==> config.mk <==
export PLATFORM = asap7
export DESIGN_NAME = dmro_link_trainer_flat
export DESIGN_NICKNAME = d
export VERILOG_FILES = /design/src/rtl/dmro_link_trainer_if.sv /design/src/rtl/dmro_link_trainer.sv /design/src/flat_wrapper.sv
export SDC_FILE = /design/constraint.sdc
export NUM_CORES = 1
export LEC_CHECK = 0
export BUFFER_PORTS_ARGS = -buffer_cell BUFx2_ASAP7_75t_R
export CAP_MARGIN = 25
export CORE_MARGIN = 1
export CORE_UTILIZATION = 59
export CORNER = BC
export DETAILED_ROUTE_END_ITERATION = 10
export PLACE_DENSITY = 0.94
export SYNTH_ARGS = -nofsm -noshare
export SYNTH_HDL_FRONTEND = slang
export SYNTH_SLANG_ARGS = --single-unit
==> constraint.sdc <==
# times in ps, capacitances in fF
create_clock -name CLK -period 315 [get_ports CLK]
set_input_delay 31.5 -clock CLK [delete_from_list [all_inputs] [get_ports CLK]]
set_output_delay 31.5 -clock CLK [all_outputs]
set_load 2 [all_outputs]
==> src/rtl/dmro_link_trainer_if.sv <==
// Control/status bundle between the DMRO link trainer and its environment
// (transmitter config, receive deserializer and supervisory logic).
interface dmro_link_trainer_if;
  logic        Start;
  logic        Retrain;
  logic [31:0] WordIn;
  logic [4:0]  AlignOffset;
  logic        TestMode;
  logic        Locked;
  logic        Fail;
  logic        Busy;
  logic [5:0]  Attempts;

  modport master (
    output Start, Retrain, WordIn,
    input  AlignOffset, TestMode, Locked, Fail, Busy, Attempts
  );

  modport slave (
    input  Start, Retrain, WordIn,
    output AlignOffset, TestMode, Locked, Fail, Busy, Attempts
  );
endinterface

==> src/rtl/dmro_link_trainer.sv <==
// DMRO link trainer: sweeps the deserializer bit offset until the received
// words continue a valid PRBS7 stream, then drops TestMode and reports lock.
module dmro_link_trainer #(
  parameter int unsigned SETTLE_CYCLES = 4,
  parameter int unsigned CHECK_WORDS   = 16,
  parameter int unsigned INIT_OFFSET   = 0
) (
  input logic                CLK,
  input logic                RSTn,
  dmro_link_trainer_if.slave link
);

  localparam logic [7:0] SETTLE_LAST  = 8'(SETTLE_CYCLES - 1);
  localparam logic [7:0] CHECK_TARGET = 8'(CHECK_WORDS);
  localparam logic [4:0] OFFSET_RESET = 5'(INIT_OFFSET);

  typedef enum logic [2:0] {IDLE, SETTLE, CHECK, LOCKED, FAIL} state_t;

  state_t      state_q, state_d;
  logic [4:0]  offset_q, offset_d;
  logic        testMode_q, testMode_d;
  logic        locked_q, locked_d;
  logic        fail_q, fail_d;
  logic        busy_q, busy_d;
  logic [5:0]  attempts_q, attempts_d;
  logic [31:0] prev_q, prev_d;
  logic [7:0]  settleCnt_q, settleCnt_d;
  logic [7:0]  goodCnt_q, goodCnt_d;
  logic        prime_q, prime_d;
  logic [31:0] pred;

  // Extends the history window (bit 32 = latest received bit) by 32 new bits.
  function automatic logic [31:0] prbs7Next(input logic [31:0] hist);
    logic [63:0] s;
    s = {hist, 32'h0};
    for (int j = 31; j >= 0; j--) begin
      s[j] = s[j+6] ^ s[j+7];
    end
    return s[31:0];
  endfunction

  assign pred = prbs7Next(prev_q);

  always_comb begin
    state_d     = state_q;
    offset_d    = offset_q;
    testMode_d  = testMode_q;
    locked_d    = locked_q;
    fail_d      = fail_q;
    attempts_d  = attempts_q;
    prev_d      = prev_q;
    settleCnt_d = settleCnt_q;
    goodCnt_d   = goodCnt_q;
    prime_d     = prime_q;

    case (state_q)
      IDLE: begin
        if (link.Start) begin
          state_d     = SETTLE;
          testMode_d  = 1'b1;
          attempts_d  = '0;
          settleCnt_d = '0;
        end
      end
      SETTLE: begin
        settleCnt_d = settleCnt_q + 8'd1;
        if (settleCnt_q == SETTLE_LAST) begin
          state_d   = CHECK;
          prime_d   = 1'b1;
          goodCnt_d = '0;
        end
      end
      CHECK: begin
        if (goodCnt_q == CHECK_TARGET) begin
          state_d    = LOCKED;
          testMode_d = 1'b0;
          locked_d   = 1'b1;
        end else if (prime_q) begin
          prev_d  = link.WordIn;
          prime_d = 1'b0;
        end else if ((link.WordIn == pred) && (link.WordIn != 32'h0)) begin
          goodCnt_d = goodCnt_q + 8'd1;
          prev_d    = link.WordIn;
        end else begin
          // All-zero words also land here: they obey the recurrence but carry no pattern.
          offset_d   = offset_q + 5'd1;
          attempts_d = attempts_q + 6'd1;
          if (attempts_q == 6'd31) begin
            state_d    = FAIL;
            fail_d     = 1'b1;
            testMode_d = 1'b0;
          end else begin
            state_d     = SETTLE;
            settleCnt_d = '0;
          end
        end
      end
      LOCKED, FAIL: begin
        if (link.Retrain) begin
          state_d     = SETTLE;
          testMode_d  = 1'b1;
          locked_d    = 1'b0;
          fail_d      = 1'b0;
          attempts_d  = '0;
          settleCnt_d = '0;
        end
      end
      default: state_d = IDLE;
    endcase

    busy_d = (state_d == SETTLE) || (state_d == CHECK);
  end

  always_ff @(posedge CLK or negedge RSTn) begin
    if (!RSTn) begin
      state_q     <= IDLE;
      offset_q    <= OFFSET_RESET;
      testMode_q  <= 1'b0;
      locked_q    <= 1'b0;
      fail_q      <= 1'b0;
      busy_q      <= 1'b0;
      attempts_q  <= '0;
      prev_q      <= '0;
      settleCnt_q <= '0;
      goodCnt_q   <= '0;
      prime_q     <= 1'b0;
    end else begin
      state_q     <= state_d;
      offset_q    <= offset_d;
      testMode_q  <= testMode_d;
      locked_q    <= locked_d;
      fail_q      <= fail_d;
      busy_q      <= busy_d;
      attempts_q  <= attempts_d;
      prev_q      <= prev_d;
      settleCnt_q <= settleCnt_d;
      goodCnt_q   <= goodCnt_d;
      prime_q     <= prime_d;
    end
  end

  assign link.AlignOffset = offset_q;
  assign link.TestMode    = testMode_q;
  assign link.Locked      = locked_q;
  assign link.Fail        = fail_q;
  assign link.Busy        = busy_q;
  assign link.Attempts    = attempts_q;

endmodule

==> src/flat_wrapper.sv <==
// flat-port wrapper written by rule: the top's interface ports become plain ports
module dmro_link_trainer_flat 
#(
  parameter int unsigned SETTLE_CYCLES = 4,
  parameter int unsigned CHECK_WORDS   = 16,
  parameter int unsigned INIT_OFFSET   = 0
)
  (CLK, RSTn, link_Start, link_Retrain, link_WordIn, link_AlignOffset, link_TestMode, link_Locked, link_Fail, link_Busy, link_Attempts);
  dmro_link_trainer_if link_i ();
  input logic CLK;
  input logic RSTn;
  input wire logic [$bits(link_i.Start)-1:0] link_Start;
  input wire logic [$bits(link_i.Retrain)-1:0] link_Retrain;
  input wire logic [$bits(link_i.WordIn)-1:0] link_WordIn;
  output wire logic [$bits(link_i.AlignOffset)-1:0] link_AlignOffset;
  output wire logic [$bits(link_i.TestMode)-1:0] link_TestMode;
  output wire logic [$bits(link_i.Locked)-1:0] link_Locked;
  output wire logic [$bits(link_i.Fail)-1:0] link_Fail;
  output wire logic [$bits(link_i.Busy)-1:0] link_Busy;
  output wire logic [$bits(link_i.Attempts)-1:0] link_Attempts;
  assign link_i.Start = link_Start;
  assign link_i.Retrain = link_Retrain;
  assign link_i.WordIn = link_WordIn;
  assign link_AlignOffset = link_i.AlignOffset;
  assign link_TestMode = link_i.TestMode;
  assign link_Locked = link_i.Locked;
  assign link_Fail = link_i.Fail;
  assign link_Busy = link_i.Busy;
  assign link_Attempts = link_i.Attempts;
  dmro_link_trainer #(.SETTLE_CYCLES(SETTLE_CYCLES), .CHECK_WORDS(CHECK_WORDS), .INIT_OFFSET(INIT_OFFSET)) u_core (.CLK(CLK), .RSTn(RSTn), .link(link_i));
endmodule
Yosys cells after proc, flatten, opt, wreduce, memory -nomap -nowiden
Index checks and enable logic that the tools add are counted.
{"block": "op_classes", "reduce_logical": 19, "mux": 46, "n_addsub": 4, "eq_ne": 23, "bitwise": 35}
{"cell": "$mux W8", "n": 10}
{"cell": "$eq A32 B32 Y1", "n": 1}
{"cell": "$pmux W8 S4", "n": 1}
{"cell": "$reduce_bool A32 Y1", "n": 1}
{"cell": "$xor A1 B1 Y1", "n": 32}
{"cell": "$mux W6", "n": 5}
{"cell": "$mux W3", "n": 7}
{"cell": "$pmux W6 S3", "n": 1}
{"cell": "$reduce_and A6 Y1", "n": 3}
{"cell": "$add A8 B1 Y8 const B", "n": 2}
{"cell": "$pmux W8 S2", "n": 1}
{"cell": "$mux W1", "n": 14}
{"cell": "$mux W7", "n": 2}
{"cell": "$ne A2 B2 Y1 const B", "n": 6}
{"cell": "$pmux W3 S4", "n": 1}
{"cell": "$eq A3 B2 Y1 const B", "n": 3}
{"cell": "$reduce_and A3 Y1", "n": 3}
{"cell": "$eq A8 B2 Y1 const B", "n": 1}
{"cell": "$eq A8 B5 Y1 const B", "n": 1}
{"cell": "$ne A2 B1 Y1 const B", "n": 4}
{"cell": "$reduce_and A7 Y1", "n": 1}
{"cell": "$add A6 B1 Y6 const B", "n": 1}
{"cell": "$eq A3 B1 Y1 const B", "n": 2}
{"cell": "$eq A6 B5 Y1 const B", "n": 1}
{"cell": "17 further kinds", "n": 23}
{"block": "totals", "output_inout_bits": 15, "register_bits": 42, "input_bits": 36}

Depth between registers and ports, before layout
Gate-level depths: netlist of the first run.
{"block": "logic_depth", "word_depth": 14, "mapped_depth": 11}

Worst setup path before layout of the first run
Ideal clock, no wire load.
{"block": "synth_timing", "path_type": "register to register", "start": "reg u_core.prev_q[6]", "end": "reg u_core.offset_q[0], in the netlist u_core.link.AlignOffset[0]", "stages_incl_launch_ff": 11, "arrival_time_ps": 280.4, "period_less_slack_ps": 295.7, "slack_ps": 19.3, "cell_sequence": "DFFASRHQNx1 -> BUFx6f -> XNOR2x1 -> XNOR2x2 -> XNOR2x2 -> OR5x1 -> OR5x1 -> AO221x1 -> BUFx4f -> NAND2x2 -> XNOR2x1"}
{"block": "synth_between", "elab_chain_len": 10, "word_cells_on_any_way": 21, "cone_classes": "eq/ne (1); bitwise (18); reduce/logical (2)"}
{"item": "start: declaration", "line": "dmro_link_trainer.sv:26", "text": "logic [31:0] prev_q, prev_d;"}
{"item": "start signal: assignment", "line": "dmro_link_trainer.sv:135", "text": "prev_q <= prev_d;"}
{"item": "$xor A1 B1 Y1 *", "line": "dmro_link_trainer.sv:37", "text": "s[j] = s[j+6] ^ s[j+7];"}
{"item": "$xor A1 B1 Y1 (5 in series)", "line": "dmro_link_trainer.sv:37"}
{"item": "$eq A32 B32 Y1 *", "line": "dmro_link_trainer.sv:81", "text": "end else if ((link.WordIn == pred) && (link.WordIn != 32'h0)) begin"}
{"item": "$logic_and A1 B1 Y1 *", "line": "dmro_link_trainer.sv:81"}
{"item": "$not A1 Y1 (no line) *"}
{"item": "$reduce_and A4 Y1 (no line) *"}
{"item": "end signal: assignment", "line": "dmro_link_trainer.sv:129", "text": "offset_q <= offset_d;"}
{"item": "end: declaration", "line": "dmro_link_trainer.sv:20", "text": "logic [4:0] offset_q, offset_d;"}
Mark *: on every way between the ends. The rest lies on a longest branch, timed or not.
A chain may end at the register's enable or synchronous reset.

Worst setup path after layout of the first run
{"block": "layout_timing", "start": "reg u_core.prev_q[5]", "end": "reg u_core.prev_q[3]"}
{"block": "layout_between", "elab_chain_len": 10, "word_cells_on_any_way": 26, "cone_classes": "eq/ne (1); bitwise (22); reduce/logical (3)"}
{"item": "$xor A1 B1 Y1 (6 in series)", "line": "dmro_link_trainer.sv:37"}
{"item": "$eq A32 B32 Y1 *", "line": "dmro_link_trainer.sv:81"}
{"item": "$logic_and A1 B1 Y1 *", "line": "dmro_link_trainer.sv:81"}
{"item": "$reduce_bool A2 Y1 (no line) *"}
{"item": "$reduce_and A3 Y1 (no line) *"}
Marked as above.

==> results of run 1 <==
power groups by stage:
stage | logic, uW | clock network [uW] | registers, uW
finish | 1200 | 121 | 317
CTS | 1170 | 121 | 316
global placement | 1140 | 0 | 319
floorplan | 1080 | 0 | 281
global route | 1240 | 125 | 322
detailed placement | 1160 | 0 | 321
worst min-delay path, delay by kind of cell:
| kind | cells | cell delay [ps] |
|---|---|---|
| compound gates | 1 | 7 |
| buf+inv | 2 | 25 |
cells by family after synthesis:
group	synth area share, %
AND/OR/NAND/NOR	26.8
other	0.0825
AO/OA/AOI/OAI	19.7
XOR/XNOR	17.0
buffers and inverters	6.40
flip-flops	30.0
sequential cells by signal, summed over array words and instances (netlist names):
| name | flops |
|---|---|
| u_core.prime_q | 1 |
| u_core.link.Locked | 1 |
| u_core.link.AlignOffset | 5 |
| u_core.link.TestMode | 1 |
| u_core.link.Busy | 1 |
| u_core.prev_q | 7 |
| u_core.goodCnt_q | 8 |
| u_core.state_q | 3 |
| u_core.link.Fail | 1 |
| u_core.link.Attempts | 6 |
| u_core.settleCnt_q | 8 |
layer usage:
| layer | track usage (%) | vias to the layer above | wire [um] |
|---|---|---|---|
| M1 | - | 1545 | - |
| M2 | 23.1 | 2227 | 375 |
| M3 | 21.5 | 325 | 565 |
| M4 | 2.46 | 29 | 135 |
| M5 | 2.30 | 0 | 35 |
| M6 | 0 | 0 | 0 |
| M7 | 0 | - | 0 |
stage by stage:
step	worst slack (ps)	cell area, um2	total power (uW)	hold WS, ps
4_1_cts	1.69	61.0	1600	7.10
3_5_place_dp	0.216	60.1	1480	40.1
5_1_grt	0.697	61.4	1680	5.40
2_1_floorplan	19.3	54.8	1360	14.6
6_report	5.39	61.4	1630	7.01
3_3_place_gp	5.03	60.1	1460	38.9
worst paths after layout:
check / from / to / slack, ps / cells past startpoint
hold / removal: link_Retrain / u_core.state_q[2] / 7 / 3
max in group asynchronous: RSTn / u_core.goodCnt_q[1] / 273 / 1
hold reg to reg: u_core.link.Locked / u_core.link.Locked / 40 / 1
setup / recovery: u_core.prev_q[5] / u_core.prev_q[3] / 5 / 10
min in group asynchronous: RSTn / u_core.link.AlignOffset[1] / 12 / 1
setup reg to reg: u_core.prev_q[5] / u_core.prev_q[3] / 5 / 10
cell usage in the layout (no fill, tap or decap), drive strengths merged, types with 5 or more instances in the layout:
master     instances
AND2              15
INV               47
OR3               22
XNOR2             39
BUF               74
OA21               8
OAI22              5
OAI21             12
OR2               11
AND5               5
AND4              11
NAND2             17
OR4               13
DFFASRHQN         42
NOR2              21
AND3              22
AO21              31
AO221              9
XOR2              17
TIEHI             42
OA211              6
final cells by class:
cell class              count  area (um2)
multi-input cells         293        33.7
fillers                   423        25.4
flip-flops and latches     42        15.9
repair buffers             67        5.18
inverters                  46        2.01
well taps                  68        1.98
tie cells                  42        1.84
clock buffers               7       0.671
clock inverters             1       0.102
repair_timing:
action | in CTS | in global routing
endpoints found under the setup margin | 4 | 6
hold buffers | 1 | 0
pin swaps | 0 | 1
gates cloned | 0 | 0
setup buffers | 0 | 4
gates resized for setup | 1 | 0
endpoints found under the hold margin | 1 | 0
==> impl_metrics.py, run 1 <==
metrics = {
    "floorplan": {
        "ios": 51,
        "coreArea_um2": 86.8,
        "rows": 34,
        "die_height_um": 11.5,
        "die-width_um": 11.5,
        "start_util_pct": 61.1,
        "dieArea_um2": 132,
    },
    "finish": {
        "final_nets": 533,
        "layout-drive-gt1-share_pct": 35.5,
        "antenna-diode-count": 0,
        "instances_no_fill": 566,
        "final_util_pct": 70.8,
        "syn_to_final_growth_pct": 15.8,
    },
    "logic_synthesis": {
        "ys_seq_area_share_pct": 30.0,
        "synth_area_leaders": "DFFASRHQNx1, XNOR2x2, AO21x1",
        "netlist_area_um2": 53.0,
        "synth_seq_cells": 42,
        "yosysTopAreaCell": "DFFASRHQNx1",
        "yosysMostFrequentCell": "INVx1",
        "async_flop_share_pct": 100,
        "ys_warn_count": 1,
        "syn_inst": 397,
        "postSynthAreaPerCell_um2": 0.134,
        "synth_top_cell_area_share_pct": 30.0,
        "yosysUniqueCellTypes": 40,
        "synth_ff_type": "DFFASRHQNx1",
        "ys_top_cells_by_count": "INVx1, DFFASRHQNx1, XNOR2x2, AO21x1",
    },
    "critical_path": {
        "crit_family": "simple AND/OR/NAND/NOR gates",
        "critPathLaunchType": "flip-flop",
        "critPathRequiredTime_ps": 343,
        "cp_max_fo": 8,
        "crit_arrival_ps": 337,
        "criticalPathCategory": "flip-flop to flip-flop",
        "crit_path_end_kind": "flip-flop",
        "crit_chain": "BUFx3 > XNOR2x2 > XNOR2x2 > OA22x2 > AND5x1 > AND5x2 > AO21x2 > BUFx3 > AND3x1 > AO21x1",
        "slowest_stage": "DFFASRHQNx1",
        "cpPeakStageDelay_ps": 52,
        "crit_buf_inv": 2,
    },
    "power_and_ir_drop": {
        "leakage_uw": 0.0350,
        "internal-power_uw": 931,
        "p_comb_share_pct": 73.2,
        "switchingPower_uw": 704,
        "power_density_nw_per_um2": 26600,
        "seq_power_share_pct": 19.4,
        "clkPwrFrac_pct": 7.4,
        "vdd_drop_max_uv": 8210,
        "netSwitchingFraction_pct": 43.1,
    },
    "clock_network": {
        "clock_path_buffers": 2,
        "cts_tree": "done",
        "cts_buffers": 5,
        "cts_max_level": 2,
        "clk_pin_slew_ps": 31,
        "clock-sinks": 42,
        "clock_latency_ps": 41,
        "cts_root_buf": "BUFx2",
    },
    "timing": {
        "slew_violations": 0,
        "fin_tns_setup_ps": 0,
        "setup_viol": 0,
        "period_share_pct": 98.3,
        "rsz0062_at_grt": "false",
        "timing.fmax_mhz": 3230,
        "min_period_ps": 310,
        "tightest_slew_ps": 142,
        "hold_viol": 0,
        "relSlewSlack_pct": 55.7,
        "fin_worst_skew_ps": 4.09,
    },
    "grt": {
        "grt_overflow": 0,
        "grt_max_degree": 43,
        "grt_pass1_vias": 3846,
        "grt_pass1_wl_um": 1800,
        "grtUsageTotal_pct": 10.2,
    },
    "placement": {
        "hpwl_um": 899,
        "dp_cells": 553,
        "gp_congestion": 0.568,
        "port_buffers": 50,
    },
    "detailed_routing": {
        "drtIter0Drc": 141,
        "wl_per_cell_um": 1.96,
        "finalWirelength_um": 1110,
        "drtAntennaViolNets": 0,
        "num_vias": 4126,
        "drc": 0,
        "dr.pass1.iters": 6,
        "avgViaCountPerCell": 7.29,
    },
    "outcome": {
        "outcome": "finished, final reports clean",
    },
    "hold_path": {
        "hold_class": "input pin to flip-flop",
    },
    "run": {
        "max_cap_violations": 0,
    },
}
No activity file was read; power rests on OpenSTA's default activity.
==> run 2, diff against run 1 <==
--- a/config.mk
+++ b/config.mk
@@ -6,10 +6,11 @@
 export NUM_CORES = 1
 export LEC_CHECK = 0
 export BUFFER_PORTS_ARGS = -buffer_cell BUFx2_ASAP7_75t_R
-export CAP_MARGIN = 25
+export CAP_MARGIN = 30
 export CORE_MARGIN = 1
 export CORE_UTILIZATION = 59
 export CORNER = BC
+export CTS_BUF_LIST = BUFx4_ASAP7_75t_R BUFx8_ASAP7_75t_R BUFx16f_ASAP7_75t_R
 export DETAILED_ROUTE_END_ITERATION = 10
 export PLACE_DENSITY = 0.94
 export SYNTH_ARGS = -nofsm -noshare
==> run 2 against run 1 <==
Core utilization fell by 0.067 points. Clock power barely moved. Clock skew fell by 1.1 ps. Fmax rose by 0.22%. Critical path depth fell by 1. Sequential power barely moved. Global-route usage barely moved. Power fell by 0.26%. Routed wire length rose by 0.54%. Worst hold slack improved by 0.067 ps. Final cell count did not move. Largest power group unchanged. Highest routed layer unchanged.
==> impl_metrics.py, run 2 (synthesis results as in run 1) <==
metrics = {
    "detailed_routing": {
        "drc": 0,
        "dr.pass1.iters": 4,
        "finalWirelength_um": 1120,
        "avgViaCountPerCell": 7.22,
        "num_vias": 4085,
        "drtIter0Drc": 154,
        "wl_per_cell_um": 1.97,
        "drtAntennaViolNets": 0,
    },
    "floorplan": {
        "rows": 34,
        "coreArea_um2": 86.8,
        "die_height_um": 11.5,
        "dieArea_um2": 132,
        "die-width_um": 11.5,
        "start_util_pct": 61.1,
        "ios": 51,
    },
    "grt": {
        "grt_overflow": 0,
        "grtUsageTotal_pct": 10.2,
        "grt_pass1_wl_um": 1800,
        "grt_max_degree": 43,
        "grt_pass1_vias": 3823,
    },
    "placement": {
        "dpl_cell_area_um2": 60.1,
        "hpwl_um": 899,
        "port_buffers": 50,
        "gp_congestion": 0.568,
        "place_ws_ps": 0.216,
    },
    "critical_path": {
        "cpPeakStageDelay_ps": 49,
        "critPathRequiredTime_ps": 344,
        "critPathLaunchType": "flip-flop",
        "criticalPathCategory": "flip-flop to flip-flop",
        "critPathMostFrequentCell": "XNOR2x2",
        "slowest_stage": "DFFASRHQNx1",
        "crit_path_end_kind": "flip-flop",
        "cp_max_fo": 8,
        "crit_chain": "BUFx3 > XNOR2x2 > XNOR2x2 > OA22x2 > AND5x1 > AND5x2 > AOI211x1 > OAI21x1 > AO221x1",
        "crit_arrival_ps": 338,
    },
    "finish": {
        "syn_to_final_growth_pct": 15.6,
        "layout-drive-gt1-share_pct": 35.3,
        "antenna-diode-count": 0,
        "final_nets": 533,
        "final_cell_mix": "BUFx2, INVx1, DFFASRHQNx1, TIEHIx1, XNOR2x2",
        "reg_top3": "u_core.goodCnt_q (8), u_core.settleCnt_q (8), u_core.prev_q (7)",
        "stdcell_area_um2": 61.3,
        "final_util_pct": 70.7,
        "layout_commonest_cell": "BUFx2",
    },
    "timing": {
        "rsz0062_at_grt": "false",
        "setup_viol": 0,
        "fin_tns_setup_ps": 0,
        "period_share_pct": 98.1,
        "timing.fmax_mhz": 3240,
        "tightest_slew_ps": 146,
        "setup_ws_ps": 6.06,
        "min_period_ps": 309,
        "slew_violations": 0,
        "hold_viol": 0,
        "relSlewSlack_pct": 54.5,
        "fin_worst_skew_ps": 3.03,
    },
    "hold_path": {
        "hold_class": "input pin to flip-flop",
    },
    "clock_network": {
        "cts_buffers": 5,
        "cts_max_level": 2,
        "cts_tree": "done",
        "cts_root_buf": "BUFx4",
        "clock-sinks": 42,
        "clock_path_buffers": 2,
        "clock_latency_ps": 43,
        "clk_pin_slew_ps": 20,
    },
    "power_and_ir_drop": {
        "power_density_nw_per_um2": 26600,
        "leakage_uw": 0.0349,
        "vdd_drop_max_uv": 8220,
    },
    "outcome": {
        "outcome": "finished, final reports clean",
    },
    "run": {
        "max_cap_violations": 0,
    },
}
[run 2: final cells by class]
class / count / area (um2)
multi-input combinational: 294 / 33.8
fill: 429 / 25.4
sequential: 42 / 15.9
timing repair buffer: 66 / 5.03
inverter: 46 / 2.01
tap: 68 / 1.98
tie: 42 / 1.84
clock buffer: 6 / 0.612
clock inverter: 2 / 0.160
[run 2: layer usage]
| layer | part of all wire [%] | wire length, um | up-vias | track usage (%) |
|---|---|---|---|---|
| M1 | - | - | 1547 | - |
| M2 | 34 | 380 | 2181 | 23.5 |
| M3 | 50 | 561 | 323 | 21.3 |
| M4 | 12 | 139 | 34 | 2.10 |
| M5 | 3.1 | 35 | 0 | 2.49 |
| M6 | 0 | 0 | 0 | 0 |
| M7 | 0 | 0 | - | 0 |
[run 2: final timing paths]
kind | startpoint | end | slack [ps] | depth (start not counted)
worst max-delay path | u_core.prev_q[5] | u_core.settleCnt_q[1] | 6 | 9
worst min-delay path | link_Retrain | u_core.state_q[2] | 7 | 3
max in group asynchronous | RSTn | u_core.link.Attempts[0] | 273 | 1
worst min register to register | u_core.link.Locked | u_core.link.Locked | 40 | 1
min in group asynchronous | RSTn | u_core.link.AlignOffset[1] | 11 | 1
worst max register to register | u_core.prev_q[5] | u_core.settleCnt_q[1] | 6 | 9
[run 2: worst max-delay path, delay by kind of cell (launching register included)]
family / cells / cell delay, ps
xor+xnor: 2 / 61
simple gates: 2 / 68
buf+inv: 1 / 23
flops: 1 / 49
compound gates: 4 / 91
[run 2: where the power goes]
group          switching (uW)  internal (uW)
logic                     554            639
clock network            69.9           49.4
registers                80.2            238
[run 2: what timing repair did]
action	CTS	global route
setup buffers	0	3
endpoints found under the setup margin	3	6
gates cloned	0	1
hold buffers	1	0
hold endpoints to repair	1	0
pin swaps	0	1
resized for setup	1	0
[run 2: stage by stage]
stage                     cells  hold slack [ps]  total power [uW]
final                       566             7.07              1630
after global routing        566             6.97              1680
after CTS                   562             7.12              1600
after detailed placement    553             40.1              1480
after global placement      553             38.9              1460
after floorplan             438             14.6              1360
==> run 3, diff against run 2 <==
--- a/config.mk
+++ b/config.mk
@@ -8,11 +8,11 @@
 export BUFFER_PORTS_ARGS = -buffer_cell BUFx2_ASAP7_75t_R
 export CAP_MARGIN = 30
 export CORE_MARGIN = 1
-export CORE_UTILIZATION = 59
+export CORE_UTILIZATION = 35
 export CORNER = BC
 export CTS_BUF_LIST = BUFx4_ASAP7_75t_R BUFx8_ASAP7_75t_R BUFx16f_ASAP7_75t_R
 export DETAILED_ROUTE_END_ITERATION = 10
-export PLACE_DENSITY = 0.94
+export PLACE_DENSITY = 0.67
 export SYNTH_ARGS = -nofsm -noshare
 export SYNTH_HDL_FRONTEND = slang
 export SYNTH_SLANG_ARGS = --single-unit
==> run 3 against run 2 <==
Fmax rose by 0.53%. Count of clock-buffer cells in the layout down 1. Global-route usage fell by 3.4 points. Register-to-register slack better by 2 ps. Non-clock buffer count did not move. Final cell count is 3.7% higher. Die area increased by 55%. Cell area rose by 0.86%. Worst hold slack worse by 0.92 ps. Clock power is 6% lower. Largest cell class unchanged.
==> impl_metrics.py, run 3 (synthesis results as in run 1) <==
metrics = {
    "floorplan": {
        "dieArea_um2": 205,
        "start_util_pct": 35.6,
        "coreArea_um2": 149,
        "die-width_um": 14.3,
        "ios": 51,
        "rows": 45,
        "die_height_um": 14.3,
    },
    "finish": {
        "antenna-diode-count": 0,
        "layout-drive-gt1-share_pct": 35.2,
        "final_nets": 532,
        "layout_commonest_cell": "BUFx2",
        "reg_top3": "u_core.goodCnt_q (8), u_core.settleCnt_q (8), u_core.prev_q (7)",
        "final_cell_mix": "BUFx2, INVx1, DFFASRHQNx1, TIEHIx1, XNOR2x2",
        "nFillCells": 721,
        "stdcell_area_um2": 61.9,
        "syn_to_final_growth_pct": 16.6,
    },
    "grt": {
        "grt_busiest_layer": "M2",
        "use_m4_pct": 1.85,
        "grtUsagem2_pct": 15.0,
        "grt_max_degree": 43,
        "gr-usage-m3_pct": 14.5,
        "grt_pass1_wl_um": 1820,
        "grt_overflow": 0,
        "grtUsageTotal_pct": 6.77,
        "grt_pass1_vias": 3763,
    },
    "clock_network": {
        "clk_pin_slew_ps": 20,
        "clock_latency_ps": 44,
        "cts_max_level": 2,
        "cts_root_buf": "BUFx4",
        "clock-sinks": 42,
        "cts_buffers": 5,
        "cts_tree": "done",
        "clock_path_buffers": 2,
    },
    "detailed_routing": {
        "wl_per_cell_um": 1.93,
        "avgViaCountPerCell": 6.87,
        "drtIter0Drc": 105,
        "num_vias": 4034,
        "drc": 0,
        "dr.pass1.iters": 4,
        "finalWirelength_um": 1130,
        "drtAntennaViolNets": 0,
    },
    "critical_path": {
        "reg2reg_depth": 10,
        "criticalPathCategory": "flip-flop to flip-flop",
        "reg2reg_from": "u_core.prev_q[5]",
        "crit_arrival_ps": 338,
        "critPathRequiredTime_ps": 345,
        "crit_chain": "BUFx6f > XNOR2x2 > XNOR2x2 > OR4x1 > OR5x1 > OA21x2 > AO221x1 > BUFx3 > AO21x1 > OAI21x1",
        "cp_max_fo": 8,
        "critPathLaunchType": "flip-flop",
        "r2r-end": "u_core.link.Attempts[2]",
        "reg2reg_slack_ps": 8,
        "critPathMostFrequentCell": "XNOR2x2",
        "crit_path_end_kind": "flip-flop",
        "slowest_stage": "DFFASRHQNx1",
        "cpPeakStageDelay_ps": 52,
    },
    "hold_path": {
        "hold-path-endpoint": "u_core.state_q[2]",
        "whs_path_depth": 3,
        "hold_path.startpoint": "link_Retrain",
        "hold_class": "input pin to flip-flop",
    },
    "power_and_ir_drop": {
        "vdd_drop_max_uv": 5800,
        "leakage_uw": 0.0349,
        "power_density_nw_per_um2": 26000,
        "total_power_uw": 1610,
    },
    "placement": {
        "port_buffers": 50,
        "hpwl_um": 918,
        "dpl_cell_area_um2": 61.0,
        "gp_congestion": 0.546,
    },
    "run": {
        "max_cap_violations": 0,
    },
    "timing": {
        "fin_worst_skew_ps": 3.66,
        "hold_viol": 0,
        "min_period_ps": 307,
        "fin_tns_setup_ps": 0,
        "relSlewSlack_pct": 55.7,
        "timing.fmax_mhz": 3250,
        "rsz0062_at_grt": "false",
        "tightest_slew_ps": 142,
        "slew_violations": 0,
        "setup_viol": 0,
        "period_share_pct": 97.6,
    },
    "outcome": {
        "outcome": "finished, final reports clean",
    },
}
-- run 3: changes by cell type in the layout (fill, tap and decap cells not counted), sizes merged --
cell  change
BUF       -1
AO21      -1
INV       +1
-- run 3: layer usage --
layer	wire length, um	share of wire [%]
M6	0	0
M2	429	38
M7	0	0
M4	87	7.7
M3	593	52
M5	20	1.8
-- run 3: layout make-up --
cell class	count	area [um2]	share of cell area [%]
timing repair buffer	66	5.09	8.23
tap	90	2.62	4.24
multi-input combinational	293	33.7	54.4
sequential	42	15.9	25.7
clock inverter	3	0.190	0.306
inverter	46	2.01	3.25
tie	42	1.84	2.97
clock buffer	5	0.510	0.825
-- run 3: report_power, final --
group          switching [uW]  leakage, uW  internal, uW
logic                     546       0.0299           638
clock network            69.8     0.000495          42.0
registers                77.0      0.00453           238
-- run 3: worst max path at each step --
stage          cells past startpoint        startpoint                          to  slack, ps
2_1_floorplan                     10  u_core.prev_q[6]  u_core.link.AlignOffset[0]         19
3_3_place_gp                       9  u_core.prev_q[5]  u_core.link.AlignOffset[2]         14
3_5_place_dp                       9  u_core.prev_q[5]            u_core.link.Busy          9
4_1_cts                            9  u_core.prev_q[5]            u_core.link.Busy          5
5_1_grt                           10  u_core.prev_q[5]     u_core.link.Attempts[2]        0.1
6_report                          10  u_core.prev_q[5]     u_core.link.Attempts[2]          8
-- run 3: worst max-delay path, delay by kind of cell (launching register included) --
family | cells | cell delay (ps)
xor+xnor | 2 | 55
flops | 1 | 52
compound gates | 4 | 74
simple gates | 2 | 67
buf+inv | 2 | 43
-- run 3: what timing repair did --
item,CTS,global route
hold endpoints to repair,1,0
endpoints found under the setup margin,0,5
resized for setup,0,0
setup buffers,0,1
hold buffers,1,0
-- run 3: per-stage QoR --
stage,util [%],cells,setup WS [ps],hold WS (ps)
floorplan,-,438,19.3,14.6
global placement,41.0,577,13.5,39.1
detailed placement,41.0,577,9.41,39.6
CTS,41.5,586,4.63,6.05
global route,41.5,587,0.145,5.79
finish,41.5,587,7.69,6.15
